===== src/rtl/mux_arb_pkg.sv =====
// rtl/mux_arb_pkg.sv - state encoding and helpers shared by the two-requester arbiter
package mux_arb_pkg;

   typedef logic [1:0] state_t;

   localparam state_t IDLE = 2'd0;
   localparam state_t OWN0 = 2'd1;
   localparam state_t OWN1 = 2'd2;

   localparam int CNT_W = 8;

   // Ownership state for requester n
   function automatic state_t own_state(input logic n);
      return n ? OWN1 : OWN0;
   endfunction

endpackage


===== src/rtl/mux_2_1.sv =====
// rtl/mux_2_1.sv - single-bit 2:1 select slice
module mux_2_1 (
   output logic       Y,
   input  logic [1:0] I,
   input  logic       S
);

   assign Y = S ? I[1] : I[0];

endmodule


===== src/rtl/mux_2_1_arbiter.sv =====
// rtl/mux_2_1_arbiter.sv - round-robin owner FSM driving a shared 2:1 select path into a valid/ready output register
module mux_2_1_arbiter
   import mux_arb_pkg::*;
#(
   parameter int WIDTH    = 8,
   parameter int HOLD_MAX = 4
) (
   input  logic             clk,
   input  logic             rst,
   input  logic [1:0]       req,
   input  logic [WIDTH-1:0] din0,
   input  logic [WIDTH-1:0] din1,
   output logic [1:0]       gnt,
   output logic             sel,
   output logic [WIDTH-1:0] dout,
   output logic             dout_valid,
   input  logic             dout_ready
);

   // Beat count at which a waiting requester takes over on the next grant
   localparam logic [CNT_W-1:0] HOLD_LIM = CNT_W'(HOLD_MAX - 1);

   state_t           state;
   state_t           state_next;
   logic             last;
   logic [CNT_W-1:0] cnt;
   logic             accept;
   logic [WIDTH-1:0] mux_y;

   // One bit-slice per data bit; every slice shares the registered select
   for (genvar i = 0; i < WIDTH; i++) begin : g_slice
      mux_2_1 u_mux (
         .Y (mux_y[i]),
         .I ({din1[i], din0[i]}),
         .S (sel)
      );
   end

   // State register
   always_ff @(posedge clk) begin
      if (rst) state <= IDLE;
      else     state <= state_next;
   end

   // Next-state: req drops move ownership at once, fairness switch only on a granted beat
   always_comb begin
      state_next = state;
      case (state)
         IDLE: begin
            case (req)
               2'b11:   state_next = own_state(!last);
               2'b01:   state_next = OWN0;
               2'b10:   state_next = OWN1;
               default: state_next = IDLE;
            endcase
         end
         OWN0: begin
            if (!req[0])                                    state_next = req[1] ? OWN1 : IDLE;
            else if (gnt[0] && req[1] && (cnt >= HOLD_LIM)) state_next = OWN1;
         end
         OWN1: begin
            if (!req[1])                                    state_next = req[0] ? OWN0 : IDLE;
            else if (gnt[1] && req[0] && (cnt >= HOLD_LIM)) state_next = OWN0;
         end
         default: state_next = IDLE;
      endcase
   end

   // Outputs: select follows the owner, grants only when the output register can take a beat
   always_comb begin
      accept = !dout_valid || dout_ready;
      sel    = (state == OWN1);
      gnt    = 2'b00;
      if (!rst) begin
         gnt[0] = (state == OWN0) && req[0] && accept;
         gnt[1] = (state == OWN1) && req[1] && accept;
      end
   end

   // Last owner and consecutive-beat counter; counter parks at the limit while nobody waits
   always_ff @(posedge clk) begin
      if (rst) begin
         last <= 1'b1;
         cnt  <= '0;
      end else begin
         if (state_next != state) begin
            cnt <= '0;
            if (state_next != IDLE) last <= (state_next == OWN1);
         end else if ((|gnt) && (cnt < HOLD_LIM)) begin
            cnt <= cnt + 1'b1;
         end
      end
   end

   // Output register: capture on grant, release when the sink takes the beat
   always_ff @(posedge clk) begin
      if (rst) begin
         dout       <= '0;
         dout_valid <= 1'b0;
      end else if (|gnt) begin
         dout       <= mux_y;
         dout_valid <= 1'b1;
      end else if (dout_ready) begin
         dout_valid <= 1'b0;
      end
   end

endmodule


===== config.mk =====
export PLATFORM = asap7
export DESIGN_NAME = mux_2_1_arbiter
export DESIGN_NICKNAME = d
export VERILOG_FILES = /design/src/rtl/mux_arb_pkg.sv /design/src/rtl/mux_2_1.sv /design/src/rtl/mux_2_1_arbiter.sv
export SDC_FILE = /design/constraint.sdc
export NUM_CORES = 1
export LEC_CHECK = 0
export BUFFER_PORTS_ARGS = -buffer_cell BUFx2_ASAP7_75t_R
export CAP_MARGIN = 20
export CORE_AREA = 1 1 6.9 7.1
export CORNER = BC
export CTS_CLUSTER_DIAMETER = 5
export DETAILED_ROUTE_END_ITERATION = 6
export DIE_AREA = 0 0 7.9 8.1
export PLACE_DENSITY = 0.82
export SYNTH_ARGS = -nofsm -noshare
export SYNTH_HDL_FRONTEND = slang
export SYNTH_HIERARCHICAL = 1
export SYNTH_MINIMUM_KEEP_SIZE = 0
export SYNTH_SLANG_ARGS = --single-unit

===== constraint.sdc =====
# times in ps, capacitances in fF
create_clock -name clk -period 360 [get_ports clk]
set_clock_uncertainty 20 [all_clocks]
set_input_delay 72 -clock clk [delete_from_list [all_inputs] [get_ports clk]]
set_output_delay 72 -clock clk [all_outputs]
set_load 1 [all_outputs]

==> flow_summary.ini, run 1 <==
[global_route]
grt_overflow = 0
grt_max_degree = 18
gr-usage-all-layers_pct = 6.06
grt_pass1_wl_um = 503
grt_pass1_vias = 1253

[sta]
finalHoldViolCount = 0
setup_viol = 0
fin_tns_setup_ps = 0
layout_min_cycle_time_ps = 289
fin_crit_sh_pct = 80.3
fmax_mhz = 3460
relSlewSlack_pct = 81.1
rsz0062_at_grt = no
worst_slew_pin_slew_ps = 60.5
slew_viol_final = 0

[route]
routedWlPerCell_um = 1.41
antenna_left = 0
vias_per_cell = 5.85
drt-pass1-iter-count = 2
wl_m2_um = 105
drt_iter0_drc = 36
route.m4.wl_um = 33
route.m3.wl_um = 142
dr_total_vias = 1210
postRouteWirelength_um = 291
drc = 0

[synth]
yosysSeqAreaShare_pct = 35.8
async_flop_share_pct = 0
synth.distinct_cells = 26
synth_fp_nets = 151
syn_area_per_cell_um2 = 0.125
ys_ff_latch = 20
ys_warn_count = 40
ys.flop_type = DFFHQNx1
netlist_instances = 130
netlist_area_um2 = 16.3

[die]
dieArea_um2 = 64.0
die_h_um = 8.10
dieWidth_um = 7.90
start_util_pct = 47.0
io_pins = 33
row_count = 22
coreArea_um2 = 34.6

[worst_setup_path]
critPathRequiredTime_ps = 268
slowest_delay_ps = 55
start_kind = flip-flop
critPathMaxFanout = 11
crit_path_cell_trace = INVx1, AND5x1, BUFx2
crit_path_end_kind = output pin
r2r_slack_ps = 131
worstPathArrival_ps = 197
critPathBufInv = 2
crit_path_top_delay_cell = DFFHQNx1
path_delay_family = flip-flops
path_class = flip-flop to output pin

[power_and_ir_drop]
power.density_nw_per_um2 = 8630
peakVddDrop_uv = 4660
static-leakage-power_nw = 13.5

[clocking]
cts_root_buf = BUFx2
htreeDepth = 1
cts_tree = done
insertion_delay_ps = 34
cts_resized = 0
postCtsSetupRepairBufs = 0
clockBufferDepth = 2
hold_buffers = 0
cts.sinks = 20
cts_buffers = 3
clkSlewWorstSetupHoldPaths_ps = 26

[place]
hpwl_um = 235
place.gp.congestion = 0.516
placed_area_um2 = 19.5
post-place-cells = 203
port_buffers = 32

[cells_and_area]
design_area_um2 = 19.9
layout-drive-gt1-share_pct = 52.8
n_antenna_cell = 0
fin_nets = 185
instances_no_fill = 207
synthToLayoutAreaGrowth_pct = 22.0
utilization_pct = 57.3

[job]
drv_cap = 0

[run_status]
outcome = finished, final reports clean

[min_path]
hold_path_class = input pin to flip-flop
[stage by stage]
step           power [mW]  hold slack (ps)  setup slack (ps)
2_1_floorplan       0.120             31.2               127
6_report            0.171             21.5              70.9
3_3_place_gp        0.129             32.6              85.1
5_1_grt             0.175             20.6              62.0
3_5_place_dp        0.130             33.3              83.8
4_1_cts             0.171             21.8              71.3
[flip-flops by register name (all words and copies together), names as in the netlist]
signal	flops
state	2
cnt	8
last	1
dout_valid	1
dout	8
[synth_stat cells, types with 2 or more instances]
library cell / instances / share of area [%]
AND2x2: 2 / 1.1
OA21x2: 3 / 1.9
AND2x4: 8 / 7.2
AO21x1: 2 / 1.1
NOR2x1: 2 / 1.1
AO21x2: 8 / 5.0
AND3x1: 4 / 2.2
OAI21x1: 2 / 1.4
DFFHQNx1: 20 / 36
OR3x1: 10 / 5.4
NAND2x1: 2 / 1.1
AND5x1: 2 / 1.4
AOI21x1: 3 / 2.2
OA211x2: 20 / 14
BUFx6f: 2 / 1.8
INVx1: 28 / 7.5
OR3x4: 2 / 1.6
BUFx3: 2 / 1.1
[cells by family (layout without fill, tap and decap cells)]
| group | after synthesis | in the layout | synth area share (%) |
|---|---|---|---|
| buf+inv | 34 | 67 | 11.2 |
| compound gates | 39 | 39 | 27.0 |
| flops | 20 | 20 | 35.8 |
| simple gates | 36 | 36 | 25.0 |
| xor+xnor | 1 | 1 | 0.986 |
[final cells by class]
type                    instances  area (um2)
clock buffers                   4       0.335
fillers                       167        14.8
inverters                      29        1.28
multi-input cells              76        8.62
flip-flops and latches         20        5.83
well taps                      44        1.28
repair buffers                 34        2.51
[worst paths after layout]
kind | start | to | cells after the start
max | state[1]$_SDFF_PP0_ | gnt[1] | 3
min | rst | dout_valid$_SDFFE_PP0P_ | 2
max reg2reg | state[1]$_SDFF_PP0_ | dout[1]$_SDFFE_PP0P_ | 4
min reg2reg | dout_valid$_SDFFE_PP0P_ | dout_valid$_SDFFE_PP0P_ | 2
[report_power, final]
| part | total [mW] | switching [mW] | internal (mW) |
|---|---|---|---|
| clock | 0.0449 | 0.0269 | 0.0180 |
| sequential | 0.0896 | 0.00227 | 0.0873 |
| combinational | 0.0368 | 0.0162 | 0.0206 |
[cells in the final DEF (no fill, tap or decap), types with 2 or more instances in the layout]
cell,count
OAI21x1,2
NAND2x1,2
OA21x2,3
AO21x2,8
AND5x1,2
OR3x1,10
DFFHQNx1,20
AND2x2,2
INVx1,28
AO21x1,2
AND3x1,4
NOR2x1,2
OA211x2,20
OR3x4,2
AOI21x1,3
AND2x4,8
BUFx2,35
BUFx3,2
[routing by layer]
metal  part of all wire, %  track usage, %  vias up
M6                       0               0        0
M7                       0               0        -
M1                       -               -      509
M2                      36            12.0      605
M5                     3.4            1.85        0
M3                      49            12.3       85
M4                      11            3.57       11
Power figures use the tool's default switching activity.
==> run 2, diff against run 1 <==
Settings changed: ABC_AREA set to 1, CORE_AREA 1 1 6.9 7.1 to 1 1 7.2 7.4, DIE_AREA 0 0 7.9 8.1 to 0 0 8.2 8.4, PLACE_DENSITY 0.82 to 0.83.
Clock period 360 ps to 300 ps, I/O delays scaled along.
==> flow_summary.ini, run 2 <==
[run_status]
outcome = finished, final reports clean

[worst_setup_path]
r2r_slack_ps = 66
r2r_start = state[1]$_SDFF_PP0_
r2r_end = cnt[6]$_SDFFE_PP0P_
crit_path_end_kind = output pin
rr_worst_depth = 8
critPathRequiredTime_ps = 220
critPathMaxFanout = 17
worstPathArrival_ps = 175
path_class = flip-flop to output pin
start_kind = flip-flop

[place]
hpwl_um = 253
placed_area_um2 = 22.0
post-place-cells = 221
place.gp.congestion = 0.491
port_buffers = 32
place_ws_ps = 36.1

[clocking]
cts.sinks = 20
clkSlewWorstSetupHoldPaths_ps = 25
insertion_delay_ps = 34
cts_root_buf = BUFx2
cts_tree = done
postCtsSetupRepairBufs = 0
cts_resized = 0
hold_buffers = 0
clockBufferDepth = 2
htreeDepth = 1
cts_buffers = 3

[min_path]
hold_start = cnt[6]$_SDFFE_PP0P_
hold_path_class = flip-flop to flip-flop
whs_path_depth = 1
hold_end = cnt[6]$_SDFFE_PP0P_

[synth]
synthTopCellsByArea = DFFHQNx1 31%, NAND2x2 16%, OA21x2 10%
async_flop_share_pct = 0
yosys-top-cells-count = 20 x DFFHQNx1, 20 x NAND2x2, 19 x OA21x2
syn_area_per_cell_um2 = 0.128
synth_top_area_cell = DFFHQNx1
synth_fp_nets = 166
synth.distinct_cells = 22
yosysSeqAreaShare_pct = 31.4
ys_warn_count = 40
netlist_instances = 145
ys.flop_type = DFFHQNx1
yosysTopAreaCellShare_pct = 31.4
netlist_area_um2 = 18.6
ys_ff_latch = 20

[die]
io_pins = 33
dieArea_um2 = 68.9
dieWidth_um = 8.20
row_count = 23
start_util_pct = 48.6
die_h_um = 8.40
coreArea_um2 = 38.2

[sta]
setup_slack_ps = 44.5
fmax_mhz = 3910
slew_viol_final = 0
fin_crit_sh_pct = 85.2
layout_min_cycle_time_ps = 255
holdWs_ps = 21.3
relSlewSlack_pct = 79.5
finalHoldViolCount = 0
fin_tns_setup_ps = 0
worst_slew_pin_slew_ps = 65.6
rsz0062_at_grt = no
setup_viol = 0

[cells_and_area]
instances_no_fill = 225
synthToLayoutAreaGrowth_pct = 20.1
utilization_pct = 58.4
layout-drive-gt1-share_pct = 54.7
top_regs = cnt (8), dout (8), state (2)
n_antenna_cell = 0
fin_nets = 201
design_area_um2 = 22.3
final_cell_mix = 35 x BUFx2, 20 x NAND2x2, 20 x DFFHQNx1
mostFrequentLayoutCell = BUFx2

[power_and_ir_drop]
p_total_mw = 0.258
static-leakage-power_nw = 14.3
power.density_nw_per_um2 = 11500
peakVddDrop_uv = 2710

[global_route]
grt_pass1_vias = 1267
grt_max_degree = 18
gr-usage-all-layers_pct = 5.77
grt_pass1_wl_um = 505
grt_overflow = 0

[route]
antenna_left = 0
dr_total_vias = 1206
routedWlPerCell_um = 1.26
drc = 0
vias_per_cell = 5.36
postRouteWirelength_um = 284
drt-pass1-iter-count = 2
drt_iter0_drc = 28

[job]
drv_cap = 0
[run 2: kinds of logic after synthesis]
group / count (synthesis) / share of synthesized area [%]
compound gates: 33 / 19.2
flops: 20 / 31.4
buf+inv: 32 / 9.88
xor+xnor: 2 / 1.80
simple gates: 58 / 37.7
[run 2: power by group]
group	leakage, nW	total, mW	switching, mW	internal (mW)
Sequential	3.25	0.114	0.00451	0.109
Combinational	10.8	0.0918	0.0543	0.0374
Clock	0.217	0.0522	0.0306	0.0216
Total	14.3	0.258	0.0895	0.168
[run 2: worst max-delay path by stage]
stage                             start                  end  slack [ps]  cells after the start
floorplan           state[0]$_SDFF_PP0_  cnt[2]$_SDFFE_PP0P_          51                      8
global placement                    rst  cnt[0]$_SDFFE_PP0P_          41                      9
detailed placement                  rst  cnt[7]$_SDFFE_PP0P_          36                      9
CTS                 state[1]$_SDFF_PP0_                  sel          46                      3
global route        state[1]$_SDFF_PP0_                  sel          38                      3
finish              state[1]$_SDFF_PP0_                  sel          45                      3
[run 2: worst max-delay path, cell delays in order (launching register included)]
cell and delay (ps):
DFFHQNx1 61, NOR2x1 19, BUFx3 29, BUFx2 24
[run 2: final cells by class]
type                            count  area [um2]
Tap cell                           46        1.34
Fill cell                         197        15.9
Clock buffer                        4       0.335
Multi-Input combinational cell     93        10.9
Sequential cell                    20        5.83
Inverter                           29        1.47
Timing Repair Buffer               33        2.42
[run 2: per-layer routing]
layer  part of all wire [%]  track usage [%]  vias up  wire length, um
M7                        0                0        -                0
M6                        0                0        0                0
M5                      7.4             3.81        0               21
M4                      7.7             1.98       17               22
M3                       48             11.4       50              135
M2                       36             11.3      626              103
M1                        -                -      513                -
==> run 3, diff against run 2 <==
Settings changed: BUFFER_PORTS_ARGS -buffer_cell BUFx2_ASAP7_75t_R to not set, CORE_AREA 1 1 7.2 7.4 to 1 1 9 9.2, DIE_AREA 0 0 8.2 8.4 to 0 0 10 10.2, DONT_BUFFER_PORTS set to 1, PLACE_DENSITY 0.83 to 0.53.
Clock period 300 ps to 280 ps, I/O delays scaled along.
==> flow_summary.ini, run 3 (synthesis results as in run 2) <==
[run_status]
outcome = finished, final reports clean

[clocking]
htreeDepth = 1
hold_buffers = 1
insertion_delay_ps = 35
clockBufferDepth = 2
cts_resized = 0
cts.sinks = 20
cts_buffers = 3
postCtsSetupRepairBufs = 0
clkSlewWorstSetupHoldPaths_ps = 26
cts_root_buf = BUFx2
cts_tree = done

[sta]
relSlewSlack_pct = 80.4
slew_viol_final = 0
finalHoldViolCount = 0
setup_viol = 0
worst_slew_pin_slew_ps = 62.7
fin_crit_sh_pct = 82.7
fmax_mhz = 4320
layout_min_cycle_time_ps = 232
fin_tns_setup_ps = 0
rsz0062_at_grt = no
holdWs_ps = 20.4

[cells_and_area]
nFillCells = 313
final_cell_mix = 20 x NAND2x2, 20 x DFFHQNx1, 19 x OA21x2
n_antenna_cell = 0
top_regs = cnt (8), dout (8), state (2)
utilization_pct = 31.8
fin_nets = 170
synthToLayoutAreaGrowth_pct = 9.88
layout-drive-gt1-share_pct = 45.3
design_area_um2 = 20.4

[power_and_ir_drop]
power.density_nw_per_um2 = 12700
peakVddDrop_uv = 2630
static-leakage-power_nw = 12.7

[die]
coreArea_um2 = 64.3
io_pins = 33
dieWidth_um = 10
die_h_um = 10.2
dieArea_um2 = 102
start_util_pct = 28.9
row_count = 30

[min_path]
hold_path_class = flip-flop to flip-flop

[global_route]
grt_pass1_wl_um = 495
grt_overflow = 0
grt_pass1_vias = 1096
gr-usage-all-layers_pct = 3.90
grt_max_degree = 18

[place]
hpwl_um = 255
placed_area_um2 = 20.1
port_buffers = 0
place.gp.congestion = 0.500

[route]
route.m3.wl_um = 130
vias_per_cell = 5.15
wl_m2_um = 113
route.m4.wl_um = 43
drt_iter0_drc = 7
routedWlPerCell_um = 1.44
dr_total_vias = 1072
drc = 0
drt-pass1-iter-count = 2
antenna_left = 0
postRouteWirelength_um = 299

[worst_setup_path]
crit_path_end_kind = flip-flop
path_class = flip-flop to flip-flop
start_kind = flip-flop
crit_path_top_delay_cell = DFFHQNx1
worstPathArrival_ps = 238
crit_path_cell_trace = AND2x4, NAND2x2, NOR2x2, NOR2x2, INVx4, AND2x4, XOR2x1, AND4x1
critPathRequiredTime_ps = 286
critPathMaxFanout = 10
slowest_delay_ps = 59

[job]
drv_cap = 0
run 3: cell count changes in the layout (fill, tap and decap cells not counted), sizes merged:
cell,before,now
BUF,37,5
INV,29,30
run 3: cell type report:
cell class | count | area, um2 | share of cell area [%]
Clock buffer | 3 | 0.219 | 1.07
Timing Repair Buffer | 2 | 0.160 | 0.785
Multi-Input combinational cell | 93 | 10.9 | 53.5
Inverter | 29 | 1.47 | 7.21
Tap cell | 60 | 1.75 | 8.57
Sequential cell | 20 | 5.83 | 28.6
Clock inverter | 1 | 0.0729 | 0.357
run 3: routing by layer:
layer	up-vias	share of wire (%)	track usage [%]
M7	-	0	0
M3	51	43	7.23
M6	0	0	0
M4	18	14	2.92
M1	451	-	-
M5	0	3.7	1.37
M2	552	38	7.63
run 3: through the flow:
step	setup slack [ps]	cells	power (mW)
global placement	45.3	203	0.210
CTS	48.6	208	0.261
detailed placement	45.2	203	0.211
floorplan	31.0	145	0.208
finish	48.3	208	0.258
global route	40.5	208	0.267
run 3: final timing paths:
path                       startpoint                   to  slack, ps  cells after the start
hold reg to reg     last$_SDFFE_PP1P_    last$_SDFFE_PP1P_         20                      1
setup reg to reg  state[1]$_SDFF_PP0_  cnt[0]$_SDFFE_PP0P_         48                      8
setup / recovery  state[1]$_SDFF_PP0_  cnt[0]$_SDFFE_PP0P_         48                      8
hold / removal      last$_SDFFE_PP1P_    last$_SDFFE_PP1P_         20                      1
run 3: critical path, delay by kind of cell, from the launching register on:
kind | cells | cell delay [ps]
flip-flops | 1 | 59
AND/OR/NAND/NOR | 6 | 115
buffers and inverters | 1 | 14
XOR/XNOR | 1 | 9
run 3: report_power, final:
group          internal, mW  total (mW)  switching [mW]
registers             0.117       0.122         0.00463
clock network        0.0167      0.0518          0.0351
logic                0.0321      0.0850          0.0529
total                 0.166       0.258          0.0926
